`src/rtl/altair_panel_pkg.sv`:
```
// Shared definitions for the Altair front-panel command sequencer:
// jammed opcodes, sequencer states and switch-command priority.
package altair_panel_pkg;

  localparam logic [7:0] OP_JMP = 8'hC3;
  localparam logic [7:0] OP_NOP = 8'h00;

  localparam int unsigned SW_W    = 4;
  localparam int unsigned SW_EX   = 0;
  localparam int unsigned SW_EXN  = 1;
  localparam int unsigned SW_DEP  = 2;
  localparam int unsigned SW_DEPN = 3;

  typedef enum logic [2:0] {
    ST_IDLE,
    ST_EX_JMP,
    ST_EX_LO,
    ST_EX_HI,
    ST_NXT_NOP,
    ST_DEP_WR
  } state_e;

  typedef enum logic [2:0] {
    CMD_NONE,
    CMD_EXAMINE,
    CMD_EXAMINE_NEXT,
    CMD_DEPOSIT_NEXT,
    CMD_DEPOSIT
  } cmd_e;

  // Coincident edges: examine > examine_next > deposit_next > deposit
  function automatic cmd_e encode_cmd(input logic [SW_W-1:0] rise);
    if (rise[SW_EX])        return CMD_EXAMINE;
    else if (rise[SW_EXN])  return CMD_EXAMINE_NEXT;
    else if (rise[SW_DEPN]) return CMD_DEPOSIT_NEXT;
    else if (rise[SW_DEP])  return CMD_DEPOSIT;
    else                    return CMD_NONE;
  endfunction

  function automatic logic is_jam_state(input state_e s);
    return (s == ST_EX_JMP) || (s == ST_EX_LO) || (s == ST_EX_HI) || (s == ST_NXT_NOP);
  endfunction

endpackage

```
`src/rtl/panel_edge_detect.sv`:
```
// Edge detector against the previous-cycle sample; the edge is valid in the
// same cycle the new level is presented.
module panel_edge_detect
  import altair_panel_pkg::*;
#(
  parameter int unsigned W      = 1,
  parameter bit          RISING = 1'b1
) (
  input  logic         clk,
  input  logic         reset,
  input  logic [W-1:0] d_i,
  output logic [W-1:0] edge_c_o
);

  logic [W-1:0] prev_q;

  always_ff @(posedge clk) begin
    if (reset) prev_q <= '0;
    else       prev_q <= d_i;
  end

  assign edge_c_o = RISING ? (d_i & ~prev_q) : (~d_i & prev_q);

endmodule

```
`src/rtl/front_panel_sequencer.sv`:
```
// Front-panel Examine/Deposit sequencer: jams JMP/NOP opcodes onto the CPU
// data bus in step with CPU reads and issues memory write strobes.
module front_panel_sequencer
  import altair_panel_pkg::*;
#(
  parameter int unsigned TIMEOUT_CYCLES = 1024
) (
  input  logic        clk,
  input  logic        reset,
  input  logic        sw_examine,
  input  logic        sw_examine_next,
  input  logic        sw_deposit,
  input  logic        sw_deposit_next,
  input  logic        stop_mode,
  input  logic        cpu_rd,
  input  logic [15:0] addr_sw,
  input  logic [7:0]  data_sw,
  output logic        jam_en,
  output logic [7:0]  jam_data,
  output logic        wr_en,
  output logic [7:0]  wr_data,
  output logic        busy,
  output logic        done,
  output logic        timeout
);

  localparam int unsigned WD_W = $clog2(TIMEOUT_CYCLES + 1);

  logic [SW_W-1:0] sw_rise_c;
  logic            rd_fall_c;

  panel_edge_detect #(.W(SW_W), .RISING(1'b1)) u_sw_edge (
    .clk      (clk),
    .reset    (reset),
    .d_i      ({sw_deposit_next, sw_deposit, sw_examine_next, sw_examine}),
    .edge_c_o (sw_rise_c)
  );

  panel_edge_detect #(.W(1), .RISING(1'b0)) u_rd_edge (
    .clk      (clk),
    .reset    (reset),
    .d_i      (cpu_rd),
    .edge_c_o (rd_fall_c)
  );

  state_e          state_q, state_d;
  cmd_e            cmd_c;
  logic            accept_c;
  logic            done_d, timeout_d;
  logic            is_dep_q, is_dep_d;
  logic [15:0]     addr_q, addr_d;
  logic [7:0]      data_q, data_d;
  logic [WD_W-1:0] wd_q, wd_d;
  logic            jam_en_q, jam_en_d;
  logic [7:0]      jam_data_q, jam_data_d;
  logic            wr_en_q, wr_en_d;
  logic [7:0]      wr_data_q, wr_data_d;
  logic            busy_q, busy_d;
  logic            done_q, timeout_q;

  always_ff @(posedge clk) begin
    if (reset) state_q <= ST_IDLE;
    else       state_q <= state_d;
  end

  // Next state; a stop_mode drop aborts silently and beats any read edge
  always_comb begin
    state_d   = state_q;
    done_d    = 1'b0;
    timeout_d = 1'b0;
    accept_c  = 1'b0;
    cmd_c     = encode_cmd(sw_rise_c);
    if (state_q != ST_IDLE && !stop_mode) begin
      state_d = ST_IDLE;
    end else begin
      case (state_q)
        ST_IDLE: begin
          if (stop_mode && cmd_c != CMD_NONE) begin
            accept_c = 1'b1;
            case (cmd_c)
              CMD_EXAMINE: state_d = ST_EX_JMP;
              CMD_DEPOSIT: state_d = ST_DEP_WR;
              default:     state_d = ST_NXT_NOP;
            endcase
          end
        end
        ST_EX_JMP, ST_EX_LO, ST_EX_HI, ST_NXT_NOP: begin
          if (wd_q >= WD_W'(TIMEOUT_CYCLES)) begin
            state_d   = ST_IDLE;
            timeout_d = 1'b1;
          end else if (rd_fall_c) begin
            case (state_q)
              ST_EX_JMP: state_d = ST_EX_LO;
              ST_EX_LO:  state_d = ST_EX_HI;
              ST_EX_HI: begin
                state_d = ST_IDLE;
                done_d  = 1'b1;
              end
              ST_NXT_NOP: begin
                state_d = is_dep_q ? ST_DEP_WR : ST_IDLE;
                done_d  = !is_dep_q;
              end
              default: state_d = ST_IDLE;
            endcase
          end
        end
        default: state_d = ST_IDLE;
      endcase
    end
    // Deposit completion is reported alongside the write strobe
    if (state_d == ST_DEP_WR) done_d = 1'b1;
  end

  always_comb begin
    jam_en_d   = is_jam_state(state_d);
    busy_d     = (state_d != ST_IDLE);
    wr_en_d    = (state_d == ST_DEP_WR);
    wr_data_d  = wr_en_d ? data_d : 8'h00;
    jam_data_d = 8'h00;
    case (state_d)
      ST_EX_JMP:  jam_data_d = OP_JMP;
      ST_EX_LO:   jam_data_d = addr_d[7:0];
      ST_EX_HI:   jam_data_d = addr_d[15:8];
      ST_NXT_NOP: jam_data_d = OP_NOP;
      default:    jam_data_d = 8'h00;
    endcase
  end

  // Switch capture on accept and read-to-read watchdog
  always_comb begin
    addr_d   = accept_c ? addr_sw : addr_q;
    data_d   = accept_c ? data_sw : data_q;
    is_dep_d = accept_c ? (cmd_c == CMD_DEPOSIT_NEXT) : is_dep_q;
    wd_d     = '0;
    if (is_jam_state(state_q) && state_d == state_q && !rd_fall_c) wd_d = wd_q + WD_W'(1);
  end

  always_ff @(posedge clk) begin
    if (reset) begin
      addr_q     <= '0;
      data_q     <= '0;
      is_dep_q   <= 1'b0;
      wd_q       <= '0;
      jam_en_q   <= 1'b0;
      jam_data_q <= 8'h00;
      wr_en_q    <= 1'b0;
      wr_data_q  <= 8'h00;
      busy_q     <= 1'b0;
      done_q     <= 1'b0;
      timeout_q  <= 1'b0;
    end else begin
      addr_q     <= addr_d;
      data_q     <= data_d;
      is_dep_q   <= is_dep_d;
      wd_q       <= wd_d;
      jam_en_q   <= jam_en_d;
      jam_data_q <= jam_data_d;
      wr_en_q    <= wr_en_d;
      wr_data_q  <= wr_data_d;
      busy_q     <= busy_d;
      done_q     <= done_d;
      timeout_q  <= timeout_d;
    end
  end

  assign jam_en   = jam_en_q;
  assign jam_data = jam_data_q;
  assign wr_en    = wr_en_q;
  assign wr_data  = wr_data_q;
  assign busy     = busy_q;
  assign done     = done_q;
  assign timeout  = timeout_q;

endmodule

```
`config.mk`:
```
export PLATFORM = asap7
export DESIGN_NAME = front_panel_sequencer
export DESIGN_NICKNAME = d
export VERILOG_FILES = /design/src/rtl/altair_panel_pkg.sv /design/src/rtl/panel_edge_detect.sv /design/src/rtl/front_panel_sequencer.sv
export SDC_FILE = /design/constraint.sdc
export NUM_CORES = 1
export LEC_CHECK = 0
export ABC_AREA = 1
export BUFFER_PORTS_ARGS = -buffer_cell BUFx2_ASAP7_75t_R
export CORE_AREA = 3 3 9.4 15.9
export CORNER = BC
export CTS_CLUSTER_DIAMETER = 30
export CTS_CLUSTER_SIZE = 20
export DETAILED_ROUTE_END_ITERATION = 10
export DIE_AREA = 0 0 12.4 18.9
export HOLD_SLACK_MARGIN = 12.0
export PLACE_DENSITY = 0.78
export SYNTH_ARGS = -nofsm -noshare
export SYNTH_HDL_FRONTEND = slang
export SYNTH_HIERARCHICAL = 1
export SYNTH_MINIMUM_KEEP_SIZE = 0
export SYNTH_SLANG_ARGS = --single-unit
export TNS_END_PERCENT = 20
```
`constraint.sdc`:
```
# times in ps, capacitances in fF
create_clock -name clk -period 330 [get_ports clk]
set_input_delay 16.5 -clock clk [delete_from_list [all_inputs] [get_ports clk]]
set_output_delay 16.5 -clock clk [all_outputs]
set_load 5 [all_outputs]
```
`asap7_excerpts/config.mk`:
```
# Excerpt of asap7/config.mk
# A value set with ?= is a default, which the design's own settings replace.
export DONT_USE_CELLS          = *x1p*_ASAP7* *xp*_ASAP7*
export DONT_USE_CELLS          += SDF* ICG*
export MIN_ROUTING_LAYER       ?= M2
export MIN_CLK_ROUTING_LAYER   ?= M4
export MAX_ROUTING_LAYER       ?= M7
```
`asap7_excerpts/tech.lef`:
```
# Excerpt of asap7/lef/asap7_tech_1x_201209.lef
LAYER M2
  TYPE ROUTING ;
  DIRECTION HORIZONTAL ;
  WIDTH 0.018 ;
  PITCH 0.045 0.036 ;
END M2
LAYER M3
  TYPE ROUTING ;
  DIRECTION VERTICAL ;
  PITCH 0.036 ;
  WIDTH 0.018 ;
END M3
LAYER M4
  TYPE ROUTING ;
  DIRECTION HORIZONTAL ;
  PITCH 0.048 ;
  WIDTH 0.024 ;
END M4
LAYER M5
  TYPE ROUTING ;
  DIRECTION VERTICAL ;
  PITCH 0.048 ;
  WIDTH 0.024 ;
END M5
LAYER M6
  TYPE ROUTING ;
  DIRECTION HORIZONTAL ;
  PITCH 0.064 ;
  WIDTH 0.032 ;
END M6
LAYER M7
  TYPE ROUTING ;
  DIRECTION VERTICAL ;
  PITCH 0.064 ;
  WIDTH 0.032 ;
  TYPE ROUTING ;
  DIRECTION VERTICAL ;
END M7
# Excerpt of asap7/lef/asap7sc7p5t_28_R_1x_220121a.lef
SITE asap7sc7p5t
  CLASS CORE ;
  SIZE 0.054 BY 0.270 ;
END asap7sc7p5t
```
`asap7_excerpts/setRC.tcl`:
```
# Excerpt of asap7/setRC.tcl
# kohm/um and fF/um, for estimates until the routed wires are extracted.
set_layer_rc -layer M2 -resistance 4.62311E-02 -capacitance 1.84542E-01
set_layer_rc -layer M3 -resistance 3.63251E-02 -capacitance 1.53955E-01
set_layer_rc -layer M4 -resistance 2.03083E-02 -capacitance 1.89434E-01
set_layer_rc -layer M5 -resistance 1.93005E-02 -capacitance 1.71593E-01
set_layer_rc -layer M6 -resistance 1.18619E-02 -capacitance 1.76146E-01
set_layer_rc -layer M7 -resistance 1.25311E-02 -capacitance 1.47030E-01
set_wire_rc -signal -resistance 3.23151E-02 -capacitance 1.73323E-01
set_wire_rc -clock -resistance 5.13971E-02 -capacitance 1.44549E-01
```
`asap7_excerpts/cells.lib`:
```
/* An excerpt, not the whole library; the values are those that the flow read. It holds, for a
   selection of cell families, the type with the most total area after synthesis of run 1. Some
   cells of the worst setup path after synthesis of run 1 are included. Delay tables are given for
   some arcs of that path. All files have the units and conditions of the first. Everything else is
   left out. */
/* asap7/lib/NLDM/asap7sc7p5t_INVBUF_RVT_FF_nldm_220122.lib.gz */
library (asap7sc7p5t_INVBUF_RVT_FF_nldm_211120) {
  delay_model : table_lookup;
  capacitive_load_unit (1,ff);
  leakage_power_unit : "1pW";
  time_unit : "1ps";
  voltage_unit : "1V";
  input_threshold_pct_fall : 50;
  input_threshold_pct_rise : 50;
  nom_temperature : 0;
  nom_voltage : 0.77;
  output_threshold_pct_fall : 50;
  output_threshold_pct_rise : 50;
  slew_lower_threshold_pct_fall : 10;
  slew_lower_threshold_pct_rise : 10;
  slew_upper_threshold_pct_fall : 90;
  slew_upper_threshold_pct_rise : 90;
  operating_conditions (PVT_0P77V_0C) {
    process : 1;
    temperature : 0;
    voltage : 0.77;
  }
  cell (INVx1_ASAP7_75t_R) {
    area : 0.04374;
    leakage_power () {
      value : 32.6162;
    }
    pin (Y) {
      direction : output;
      function : "!A";
    }
    pin (A) {
      direction : input;
      capacitance : 0.683716;
    }
  }
}
/* asap7/lib/NLDM/asap7sc7p5t_SIMPLE_RVT_FF_nldm_211120.lib.gz */
library (asap7sc7p5t_SIMPLE_RVT_FF_nldm_250407) {
  lu_table_template (delay_template_7x7) {
    variable_1 : input_net_transition;
    variable_2 : total_output_net_capacitance;
  }
  cell (AND2x2_ASAP7_75t_R) {
    area : 0.08748;
    cell_leakage_power : 91.3895;
    leakage_power () {
      value : 91.3895;
    }
    pin (Y) {
      direction : output;
      function : "(A * B)";
      timing () {
        related_pin : "A";
        timing_sense : positive_unate;
        timing_type : combinational;
        cell_rise (delay_template_7x7) {
          index_1 ("5, 10, 20, 40, 80, 160, 320");
          index_2 ("1.44, 2.88, 5.76, 11.52, 23.04, 46.08, 92.16");
          values ( \
            "14.6598, 17.17, 21.5001, 29.4075, 44.7369, 75.1888, 135.979", \
            "15.6383, 18.1461, 22.4705, 30.3905, 45.7243, 76.1816, 136.974", \
            "17.3846, 19.9057, 24.2429, 32.1739, 47.51, 77.9639, 138.773", \
            "19.8962, 22.4671, 26.8813, 34.9042, 50.2666, 80.7151, 141.524", \
            "23.2849, 25.939, 30.4172, 38.4643, 53.8928, 84.4278, 145.21", \
            "27.1954, 30.0272, 34.6335, 42.7842, 58.2199, 88.7112, 149.591", \
            "30.6448, 33.8535, 38.8418, 47.1981, 62.8445, 93.355, 154.276" \
          );
        }
      }
    }
    pin (A) {
      direction : input;
      capacitance : 0.565527;
    }
    pin (B) {
      direction : input;
      capacitance : 0.577011;
    }
  }
  cell (NAND2x1_ASAP7_75t_R) {
    area : 0.08748;
    cell_leakage_power : 73.0228;
    leakage_power () {
      value : 73.0228;
    }
    pin (Y) {
      direction : output;
      function : "(!A) + (!B)";
      timing () {
        related_pin : "B";
        timing_sense : negative_unate;
        timing_type : combinational;
        cell_rise (delay_template_7x7) {
          index_1 ("5, 10, 20, 40, 80, 160, 320");
          index_2 ("0.72, 1.44, 2.88, 5.76, 11.52, 23.04, 46.08");
          values ( \
            "6.22961, 8.31209, 12.2772, 19.9626, 35.14, 65.3641, 125.764", \
            "7.80387, 9.91639, 13.8902, 21.6295, 36.8554, 67.1283, 127.512", \
            "10.0462, 12.84, 17.2648, 25.0184, 40.2995, 70.6058, 131.058", \
            "13.3297, 16.99, 22.7989, 31.8865, 47.2529, 77.6117, 138.115", \
            "18.2496, 23.0692, 30.6842, 42.7136, 61.0688, 91.7357, 152.261", \
            "25.8527, 32.0535, 42.1948, 58.0262, 82.2779, 119.461, 180.477", \
            "38.1517, 46.3585, 59.5284, 80.5217, 112.785, 161.697, 236.168" \
          );
        }
      }
    }
    pin (A) {
      direction : input;
      capacitance : 1.07898;
    }
    pin (B) {
      direction : input;
      capacitance : 1.08055;
    }
  }
  cell (NOR2x1_ASAP7_75t_R) {
    area : 0.08748;
    cell_leakage_power : 45.8729;
    leakage_power () {
      value : 45.8729;
    }
    pin (Y) {
      direction : output;
      function : "(!A * !B)";
    }
    pin (A) {
      direction : input;
      capacitance : 1.08944;
    }
    pin (B) {
      direction : input;
      capacitance : 1.10419;
    }
  }
}
/* asap7/lib/NLDM/asap7sc7p5t_SEQ_RVT_FF_nldm_220123.lib */
library (asap7sc7p5t_SEQ_RVT_FF_nldm_220123) {
  cell (DFFHQNx1_ASAP7_75t_R) {
    area : 0.2916;
    leakage_power () {
      value : 150.698;
    }
    pin (QN) {
      direction : output;
      function : "IQN";
    }
    pin (CLK) {
      direction : input;
      capacitance : 0.52201;
    }
    pin (D) {
      direction : input;
      capacitance : 0.62135;
    }
    ff (IQN,IQNN) {
      clocked_on : "CLK";
      next_state : "!D";
    }
  }
}
```
======== Cells and area after synthesis of run 1, for the excerpt's cell types ========
instances and area
  cell                           number  area (um^2)
  DFFHQNx1                       65      18.954
  NOR2x1                         47      4.112
  NAND2x1                        38      3.324
  AND2x2                         27      2.362
  INVx1                          47      2.056
  types not in the excerpt (22)  109     12.495
  total                          333     43.303

======== Slew, load and delay along the worst setup path after synthesis of run 1 ========
OpenSTA, ideal clock, no wires.
launch
  path type ............................... register to register
  clock arrival at the launching flip-flop .. 0.0 ps
arc by arc
  cell      arc      transitions  input slew (ps)  output load (fF)  arc delay (ps)  arrival at the output (ps)
  DFFHQNx1  CLK->QN  rise->rise   0.0              0.57              31.5            31.5
  AND2x2    A->Y     rise->rise   11.6             3.16              18.8            50.3
  NOR2x1    A->Y     rise->fall   13.4             3.14              15.4            65.7
  NAND3x1   A->Y     fall->rise   20.6             7.48              30.9            96.6
  NAND2x2   A->Y     rise->fall   54.6             6.93              18.1            114.8
  INVx2     A->Y     fall->rise   24.7             6.79              18.5            133.3
  BUFx3     A->Y     rise->rise   25.0             9.63              24.9            158.2
  NOR2x1    B->Y     rise->fall   22.5             0.63              8.8             166.9
  AO21x1    B->Y     fall->fall   9.6              1.63              18.7            185.6
  NAND2x1   B->Y     fall->rise   11.6             1.22              9.7             195.4
  AOI21x1   A1->Y    rise->fall   20.1             0.62              9.3             204.6
end of the path
  arrival ................................. 204.6 ps
  data required time ...................... 317.7 ps
  setup slack ............................. 113.1 ps

==> results.yml, run 1 <==
yosys:
  ys_seq_area_share_pct: 43.8
  synth_top_area_share_pct: 43.8
  synth_area_um2: 43.3
  syn_avg_cell_area_um2: 0.130
  ys_ff_latch: 65
  synth_largest_area_cell: "DFFHQNx1"
  synthDistinctLibCells: 27
  async_flop_share_pct: 0
  yosysWarnings: 34
  synth_flop_cell: "DFFHQNx1"
  synth_nets: 365
  synth_area_leaders: "DFFHQNx1 (44%), NOR2x1 (9.5%), NAND2x1 (7.7%)"
  syn_inst: 333
timing:
  clock_skew_ps: 2.84
  setup_violations: 0
  fmax_mhz: 4180
  slew_headroom_pct: 71.3
  fin_crit_sh_pct: 72.5
  setup_tns_ps: 0
  period_minus_slack_ps: 239
  timing.final.max_slew_violations: 0
  hold_viol_final: 0
  tightestPinTransition_ps: 91.9
  rsz0062_at_grt: "no"
critical_path:
  start_kind: "flop"
  critPathMaxStageDelay_ps: 61
  cp.arrival_ps: 274
  cp_slowest_cell: "DFFHQNx1"
  required_ps: 365
  worstSetupPathType: "flop to flop"
  cp_num_buf_inv: 1
  crit_chain: "NAND2x2 -> NOR3x2 -> NAND2x2 -> INVx2 -> NOR2x1 -> AO21x1 -> NAND2x1 -> AOI21x1"
  cp_top_family: "simple AND/OR/NAND/NOR gates"
  critPathMaxFanout: 25
  crit_top_cell: "NAND2x2"
  worst-r2r-setup-slack_ps: 91
  endpoint_kind: "flop"
outcome:
  outcome: "completed"
clocking:
  cts_buffer_depth: 2
  cts_resized: 0
  cts_setup_buffers: 0
  cts.htree.levels: 3
  cts_buffers: 9
  holdBufCountCts: 79
  clk_latency_ps: 47
  cts.reportedPaths.clkPinSlew_ps: 18
  cts_root_buf: "BUFx4"
  cts_tree: "built"
  cts.sinks: 65
drt:
  vias_per_cell: 5.09
  drt_iter0_markers: 44
  vias: 2826
  routed_wl_um: 813
  dr.pass1.iters: 2
  final_antenna_net_count: 0
  wl_per_cell_um: 1.46
  drc_errors: 0
final_layout:
  insertedDiodeCount: 0
  drive_above_1_share_pct: 45.1
  ff_latch_area_um2: 19.0
  final_area_um2: 57.0
  n_fill_cell: 407
  multi_input_area_um2: 20.5
  areaGrowthSynthToFinish_pct: 31.7
  finalNetCount: 490
run:
  maxCapViolations: 0
power:
  power.total_mw: 0.778
  p_leak_nw: 34.0
  p_per_area_nw_per_um2: 13600
  peakVddDrop_uv: 3520
die:
  die_w_um: 12.4
  start_util_pct: 54.7
  ioPinCount: 53
  core-area_um2: 79.1
  std_cell_rows: 46
  die_area_um2: 234
  die_h_um: 18.9
worst_hold_path:
  worstHoldPathType: "primary input to flop"
global_route:
  grt_usage_pct: 4.41
  grt_pass1_wl_um: 1310
  grt_pass1_vias: 2830
  grt_start_max_net_pins: 26
  overflow: 0
placement:
  hpwlAfterDp_um: 602
  placed_area_um2: 48.4
  portBuffers: 52
  routabilityCongestion: 0.496
==> synth_stat cells, types with 3 or more instances <==
library cell  instances
NOR3x1                5
AND2x2               27
NAND2x2               3
XOR2x2                4
INVx2                 5
NAND3x1               7
AND3x1                4
AOI21x1              16
OA211x2               9
INVx1                47
NAND2x1              38
OAI21x1               8
DFFHQNx1             65
XNOR2x2               3
AO21x1               15
NOR2x1               47
BUFx3                 3
BUFx2                14
==> report_power, final <==
part           switching [mW]  internal, mW  total (mW)
combinational          0.0727        0.0608       0.134
sequential            0.00860         0.317       0.326
clock                   0.124         0.195       0.319
total                   0.206         0.573       0.778
==> logic make-up (layout without fill, tap and decap cells) <==
kind of cell	Yosys count	in the layout	share of synthesized area [%]
flip-flops	65	65	43.8
XOR/XNOR	7	7	2.59
AO/OA/AOI/OAI	53	53	13.4
AND/OR/NAND/NOR	137	137	31.3
buffers and inverters	71	201	8.92
==> layer usage <==
metal | GRT usage, % | wire (um) | vias to the layer above
M5 | 2.49 | 53 | 0
M3 | 9.36 | 426 | 88
M6 | 0 | 0 | 0
M4 | 2.36 | 71 | 42
M2 | 7.26 | 261 | 1434
M1 | - | - | 1262
M7 | 0 | 0 | -
==> state kept, by name (all words and copies together) (netlist names) <==
name and flops:
addr_q 16, u_rd_edge/prev_q 1, is_dep_q 1, wd_q 11, jam_data 8, wr_en 1
done 1, timeout 1, wr_data 8, u_sw_edge/prev_q 4, busy 1, state_q 3
data_q 8, jam_en 1
==> cell type report <==
type	count	area share, %
well taps	92	4.70
clock inverters	4	1.05
multi-input cells	197	35.9
repair buffers	133	17.1
clock buffers	12	3.91
flip-flops and latches	65	33.2
inverters	52	4.12
==> final timing paths <==
path                from          end  cells past startpoint
max           state_q[1]  jam_data[3]                      8
min          addr_sw[15]   addr_q[15]                      4
max reg2reg   state_q[1]  jam_data[3]                      8
min reg2reg      wd_q[0]      wd_q[0]                      1
==> tightest hold or removal path, stage by stage <==
cell,delay (ps)
BUFx2,10
BUFx2,12
AO21x1,17
AND2x2,16
==> through the flow <==
| stage | cells | setup WS (ps) | utilization [%] | hold WS [ps] |
|---|---|---|---|---|
| after floorplan | 333 | 113 | - | 11.9 |
| after global placement | 460 | 91.8 | 61.2 | 29.6 |
| after detailed placement | 460 | 89.8 | 61.2 | 29.9 |
| after CTS | 555 | 90.7 | 72.1 | 12.1 |
| after global routing | 555 | 82.0 | 72.1 | 12.2 |
| final | 555 | 90.7 | 72.1 | 12.9 |
==> cells in the final DEF (no fill, tap or decap), drive strengths merged <==
cell type / Yosys / final
NAND3: 8 / 8
AND2: 27 / 27
BUF: 19 / 145
XOR2: 4 / 4
OA21: 2 / 2
AO21: 15 / 15
AOI21: 16 / 16
AND3: 4 / 4
CKINVDC: 0 / 1
INV: 52 / 55
XNOR2: 3 / 3
NOR2: 49 / 49
NAND2: 41 / 41
OA22: 1 / 1
OA211: 9 / 9
DFFHQN: 65 / 65
OAI22: 1 / 1
NOR3: 6 / 6
AOI22: 1 / 1
OR2: 2 / 2
OAI21: 8 / 8
No activity file was read; power rests on OpenSTA's default activity.
==> run 2: changes to the inputs <==
--- a/config.mk
+++ b/config.mk
@@ -5,16 +5,16 @@
 export SDC_FILE = /design/constraint.sdc
 export NUM_CORES = 1
 export LEC_CHECK = 0
-export ABC_AREA = 1
+export ABC_AREA = 0
 export BUFFER_PORTS_ARGS = -buffer_cell BUFx2_ASAP7_75t_R
-export CORE_AREA = 3 3 9.4 15.9
+export CORE_AREA = 3 3 9.2 15.4
 export CORNER = BC
 export CTS_CLUSTER_DIAMETER = 30
 export CTS_CLUSTER_SIZE = 20
 export DETAILED_ROUTE_END_ITERATION = 10
-export DIE_AREA = 0 0 12.4 18.9
+export DIE_AREA = 0 0 12.2 18.4
 export HOLD_SLACK_MARGIN = 12.0
-export PLACE_DENSITY = 0.78
+export PLACE_DENSITY = 0.79
 export SYNTH_ARGS = -nofsm -noshare
 export SYNTH_HDL_FRONTEND = slang
 export SYNTH_HIERARCHICAL = 1
==> constraint.sdc (replaced) <==
# times in ps, capacitances in fF
create_clock -name clk -period 240 [get_ports clk]
set_input_delay 12 -clock clk [delete_from_list [all_inputs] [get_ports clk]]
set_output_delay 12 -clock clk [all_outputs]
set_load 5 [all_outputs]
==> run 2 against run 1 <==
Worst setup slack worse by 84 ps. First-iteration DRC count is 11% higher. Fmax grew 2.6%. Die area down 4.2%. Sequential cell count unchanged. Global-route usage is 0.28 points higher. Worst hold slack better by 1.4 ps. Sequential power rose by 39%. Critical path depth down 2. Clock skew grew 0.42 ps. Routed wire length is 3.2% higher. Via count increased by 0.18%. Largest power group is now the clock network. Highest routed layer unchanged.
==> results.yml, run 2 <==
die:
  core-area_um2: 74.8
  start_util_pct: 53.5
  die_area_um2: 224
  std_cell_rows: 45
  die_w_um: 12.2
  ioPinCount: 53
  die_h_um: 18.4
run:
  maxCapViolations: 0
global_route:
  grt_pass1_vias: 2910
  grt_pass1_wl_um: 1340
  grt_start_max_net_pins: 41
  overflow: 0
  grt_usage_pct: 4.69
final_layout:
  insertedDiodeCount: 0
  largest_reg_flops: 16
  top_regs: "addr_q (16), wd_q (11)"
  areaGrowthSynthToFinish_pct: 35.4
  final_cell_mix: "BUFx2 (139), DFFHQNx1 (65), INVx1 (31), AND2x2 (25), NAND2x1 (24)"
  top_register: "addr_q"
  finalNetCount: 455
  final_common_cell: "BUFx2"
  drive_above_1_share_pct: 57.5
timing:
  setup_violations: 0
  tightestPinTransition_ps: 95.1
  setup_tns_ps: 0
  fmax_mhz: 4290
  rsz0062_at_grt: "no"
  clock_skew_ps: 3.26
  timing.final.max_slew_violations: 0
  slew_headroom_pct: 70.3
  hold_viol_final: 0
  hold_ws_ps: 14.3
  fin_crit_sh_pct: 97.2
  period_minus_slack_ps: 233
clocking:
  cts.reportedPaths.clkPinSlew_ps: 17
  cts.sinks: 65
  cts_buffers: 9
  cts_resized: 0
  cts_buffer_depth: 2
  clk_latency_ps: 47
  cts_root_buf: "BUFx4"
  cts_tree: "built"
  cts.htree.levels: 3
worst_hold_path:
  min_to: "u_sw_edge/prev_q[2]"
  whs_path_depth: 5
  holdCritStartpoint: "sw_deposit"
  worstHoldPathType: "primary input to flop"
drt:
  wl_per_cell_um: 1.62
  final_antenna_net_count: 0
  vias: 2831
  wl_m2_um: 278
  wl_m3_um: 437
  drc_errors: 0
  vias_per_cell: 5.47
  dr.pass1.iters: 4
  drt_iter0_markers: 49
  wl_m4_um: 60
  routed_wl_um: 839
  dr.max_layer_used: "M5"
yosys:
  synth_largest_area_cell: "DFFHQNx1"
  synth_nets: 322
  synth_flop_cell: "DFFHQNx1"
  synth_area_um2: 40.0
  yosys-top-cells-count: "DFFHQNx1 (65), INVx1 (31), AND2x2 (25)"
  synthDistinctLibCells: 32
  synth_area_leaders: "DFFHQNx1 (47%), OA211x2 (5.8%), AND2x2 (5.5%)"
  yosysWarnings: 34
  ys_seq_area_share_pct: 47.4
  syn_avg_cell_area_um2: 0.138
  synth_top_area_share_pct: 47.4
  synth.most_common_cell: "DFFHQNx1"
  async_flop_share_pct: 0
  ys_ff_latch: 65
  syn_inst: 290
power:
  p_leak_nw: 34.3
  p_per_area_nw_per_um2: 20900
  peakVddDrop_uv: 5350
  swShare_pct: 23.7
  switchingPower_mw: 0.268
  internal_power_mw: 0.864
  combPwrFrac_pct: 17.9
  power.total_mw: 1.13
  p_seq_share_pct: 39.9
  p_clk_share_pct: 42.1
critical_path:
  r2r-start: "state_q[0]"
  cp_slowest_cell: "DFFHQNx1"
  critPathMaxFanout: 40
  worst-r2r-setup-slack_ps: 7
  start_kind: "flop"
  endpoint_kind: "flop"
  cp.arrival_ps: 278
  cp_num_buf_inv: 1
  crit_chain: "AND4x2 -> NAND2x2 -> BUFx6f -> OA21x2 -> OR3x1 -> OA211x2"
  cp_top_family: "simple AND/OR/NAND/NOR gates"
  worstReg2RegEnd: "jam_data[7]"
  r2r_cells: 6
  required_ps: 284
  critPathMaxStageDelay_ps: 60
  worstSetupPathType: "flop to flop"
placement:
  routabilityCongestion: 0.494
  hpwlAfterDp_um: 572
  portBuffers: 52
outcome:
  outcome: "completed"
## run 2: cell families after synthesis
| kind of cell | count (synthesis) | synth area share [%] |
|---|---|---|
| AO/OA/AOI/OAI | 53 | 14.4 |
| flip-flops | 65 | 47.4 |
| XOR/XNOR | 11 | 4.48 |
| buffers and inverters | 57 | 9.18 |
| AND/OR/NAND/NOR | 104 | 24.6 |
## run 2: cell type report
class,count,area (um2)
Clock buffer,14,2.70
Fill cell,362,20.6
Timing Repair Buffer,145,10.8
Tap cell,90,2.62
Sequential cell,65,19.0
Clock inverter,2,0.175
Inverter,34,1.56
Multi-Input combinational cell,168,17.4
## run 2: worst max path at each step
stage,slack [ps],endpoint,from,depth (start not counted)
detailed placement,8,wd_q[4],state_q[0],6
finish,7,jam_data[7],state_q[0],6
floorplan,32,wd_q[5],u_sw_edge/prev_q[3],8
global placement,9,wd_q[4],state_q[0],6
global route,8,wd_q[4],state_q[0],7
CTS,9,wd_q[4],state_q[0],6
## run 2: routing by layer
metal,vias to the layer above,track usage (%)
M3,104,10.1
M6,0,0
M7,-,0
M5,0,2.62
M2,1481,7.84
M4,44,2.27
M1,1202,-
## run 2: power by group through the flow
stage | clock, mW | combinational (mW) | sequential (mW)
5_1_grt | 0.492 | 0.212 | 0.453
3_3_place_gp | 0 | 0.161 | 0.466
2_1_floorplan | 0 | 0.148 | 0.464
3_5_place_dp | 0 | 0.162 | 0.466
6_report | 0.477 | 0.203 | 0.452
4_1_cts | 0.480 | 0.198 | 0.452
## run 2: tightest hold or removal path, cell delays in order
cell and delay [ps]:
BUFx2 10, BUFx2 13, BUFx2 13, AND2x4 13
BUFx2 12
## run 2: timing repair
item	in CTS	in global routing
hold buffers	86	1
endpoints found under the hold margin	51	1
setup buffers	0	1
setup endpoints to repair	0	1
## run 2: stage by stage
stage / area, um2 / instances / util [%] / worst slack, ps
global route: 54.2 / 518 / 72.4 / 7.68
global placement: 44.8 / 414 / 59.9 / 9.43
detailed placement: 44.8 / 414 / 59.9 / 7.70
finish: 54.2 / 518 / 72.4 / 6.72
floorplan: 40.0 / 290 / - / 32.5
CTS: 54.0 / 516 / 72.1 / 8.83
==> run 3: changes to the inputs <==
--- a/config.mk
+++ b/config.mk
@@ -13,7 +13,7 @@
 export CTS_CLUSTER_SIZE = 20
 export DETAILED_ROUTE_END_ITERATION = 10
 export DIE_AREA = 0 0 12.2 18.4
-export HOLD_SLACK_MARGIN = 12.0
+export MAX_ROUTING_LAYER = M5
 export PLACE_DENSITY = 0.79
 export SYNTH_ARGS = -nofsm -noshare
 export SYNTH_HDL_FRONTEND = slang
==> run 3 against run 2 <==
Sequential power hardly changed. Clock-buffer cell count stayed put. Core utilization shrank 4.9 points. Sequential cell count is the same. Non-clock buffer count decreased by 34. Highest routed layer unchanged.
==> results.yml, run 3 (synthesized netlist as in run 2, its figures left out) <==
clocking:
  cts.htree.levels: 3
  clk_latency_ps: 46
  cts_root_buf: "BUFx4"
  cts.sinks: 65
  cts.reportedPaths.clkPinSlew_ps: 16
  cts_setup_buffers: 0
  cts_buffer_depth: 2
  cts_buffers: 9
  cts_tree: "built"
timing:
  setup_violations: 0
  hold_ws_ps: 3.03
  setup_tns_ps: 0
  rsz0062_at_grt: "no"
  clock_skew_ps: 3.07
  slew_headroom_pct: 78.4
  tightestPinTransition_ps: 69.0
  timing.final.max_slew_violations: 0
  fin_crit_sh_pct: 97.1
  hold_viol_final: 0
  period_minus_slack_ps: 233
  fmax_mhz: 4290
global_route:
  grt_pass1_wl_um: 1230
  grt_pass1_vias: 2702
  grt_usage_pct: 5.50
  overflow: 0
  grt_start_max_net_pins: 41
worst_hold_path:
  min_to: "u_sw_edge/prev_q[0]"
  whs_path_depth: 4
  worstHoldPathType: "primary input to flop"
  holdCritStartpoint: "sw_examine"
final_layout:
  finalNetCount: 421
  top_regs: "addr_q (16), wd_q (11)"
  drive_above_1_share_pct: 53.7
  top_register: "addr_q"
  final_common_cell: "BUFx2"
  areaGrowthSynthToFinish_pct: 26.2
  largest_reg_flops: 16
  final_cell_mix: "BUFx2 (107), DFFHQNx1 (65), INVx1 (31), AND2x2 (25), NAND2x1 (24)"
  insertedDiodeCount: 0
die:
  start_util_pct: 53.5
  ioPinCount: 53
  core-area_um2: 74.8
  die_h_um: 18.4
  std_cell_rows: 45
  die_area_um2: 224
  die_w_um: 12.2
critical_path:
  critPathMaxFanout: 11
  worst-r2r-setup-slack_ps: 7
  required_ps: 278
  cp_slowest_cell: "DFFHQNx1"
  cp_top_family: "simple AND/OR/NAND/NOR gates"
  start_kind: "flop"
  critPathMaxStageDelay_ps: 58
  worstReg2RegEnd: "wd_q[4]"
  r2r_cells: 6
  r2r-start: "state_q[0]"
  cp_num_buf_inv: 0
  crit_chain: "AND2x4 -> XNOR2x1 -> NAND3x1 -> OA22x2 -> XNOR2x1 -> AND4x2"
  crit_top_cell: "XNOR2x1"
  cp.arrival_ps: 271
  endpoint_kind: "flop"
  worstSetupPathType: "flop to flop"
outcome:
  outcome: "completed"
placement:
  hpwlAfterDp_um: 578
  portBuffers: 52
  routabilityCongestion: 0.528
drt:
  drc_errors: 0
  wl_per_cell_um: 1.59
  routed_wl_um: 769
  dr.pass1.iters: 4
  vias_per_cell: 5.50
  vias: 2657
  final_antenna_net_count: 0
  drt_iter0_markers: 81
power:
  p_per_area_nw_per_um2: 18700
  peakVddDrop_uv: 3940
  p_leak_nw: 31.3
run:
  maxCapViolations: 0
==> run 3: cell count changes in the layout (fill, tap and decap cells not counted) <==
cell	change
BUFx24	-3
BUFx2	-32
BUFx6f	-1
BUFx4f	+2
INVx5	-1
==> run 3: power breakdown <==
part           switching (mW)  internal, mW  total [mW]  leakage, nW
Combinational          0.0903        0.0931       0.183         19.3
Clock                   0.139         0.172       0.311         1.41
Sequential             0.0109         0.442       0.453         10.6
==> run 3: worst max path at each step <==
stage,endpoint,start,slack [ps],cells past startpoint
floorplan,wd_q[5],u_sw_edge/prev_q[3],32,8
global placement,wd_q[4],state_q[0],10,6
detailed placement,wd_q[4],state_q[0],8,6
CTS,wd_q[4],state_q[0],10,6
global route,wd_q[4],state_q[0],1,6
finish,wd_q[4],state_q[0],7,6
==> run 3: worst register-to-register path, stage by stage, from the launching register on <==
cell,delay (ps)
DFFHQNx1,58
AND2x4,25
XNOR2x1,19
NAND3x1,16
OA22x2,33
XNOR2x1,39
AND4x2,37
==> run 3: metal layers <==
layer	vias to the layer above	wire, um	track usage [%]
M4	43	61	2.05
M1	1131	-	-
M6	0	0	-
M3	107	398	9.07
M7	-	0	-
M2	1376	248	6.94
M5	0	61	2.51
==> run 3: layout make-up <==
cell class / count / area, um2
clock buffers: 14 / 1.69
clock inverters: 1 / 0.0729
fillers: 406 / 24.3
inverters: 34 / 1.56
multi-input cells: 168 / 17.4
flip-flops and latches: 65 / 19.0
well taps: 90 / 2.62
repair buffers: 111 / 8.22
==> run 3: what timing repair did <==
item	in CTS	in global routing
hold buffers	53	1
hold endpoints to repair	38	1
setup endpoints to repair	0	0
gates resized for setup	0	0
==> run 3: metrics by stage <==
step                utilization (%)  area [um2]  instances  total power, mW  setup WS (ps)
floorplan                         -        40.0        290            0.612           32.5
global placement               59.9        44.8        414            0.627           10.1
detailed placement             59.9        44.8        414            0.628           8.01
CTS                            67.4        50.4        482            0.950           9.86
global route                   67.5        50.5        483            0.970           1.40
finish                         67.5        50.5        483            0.947           6.93
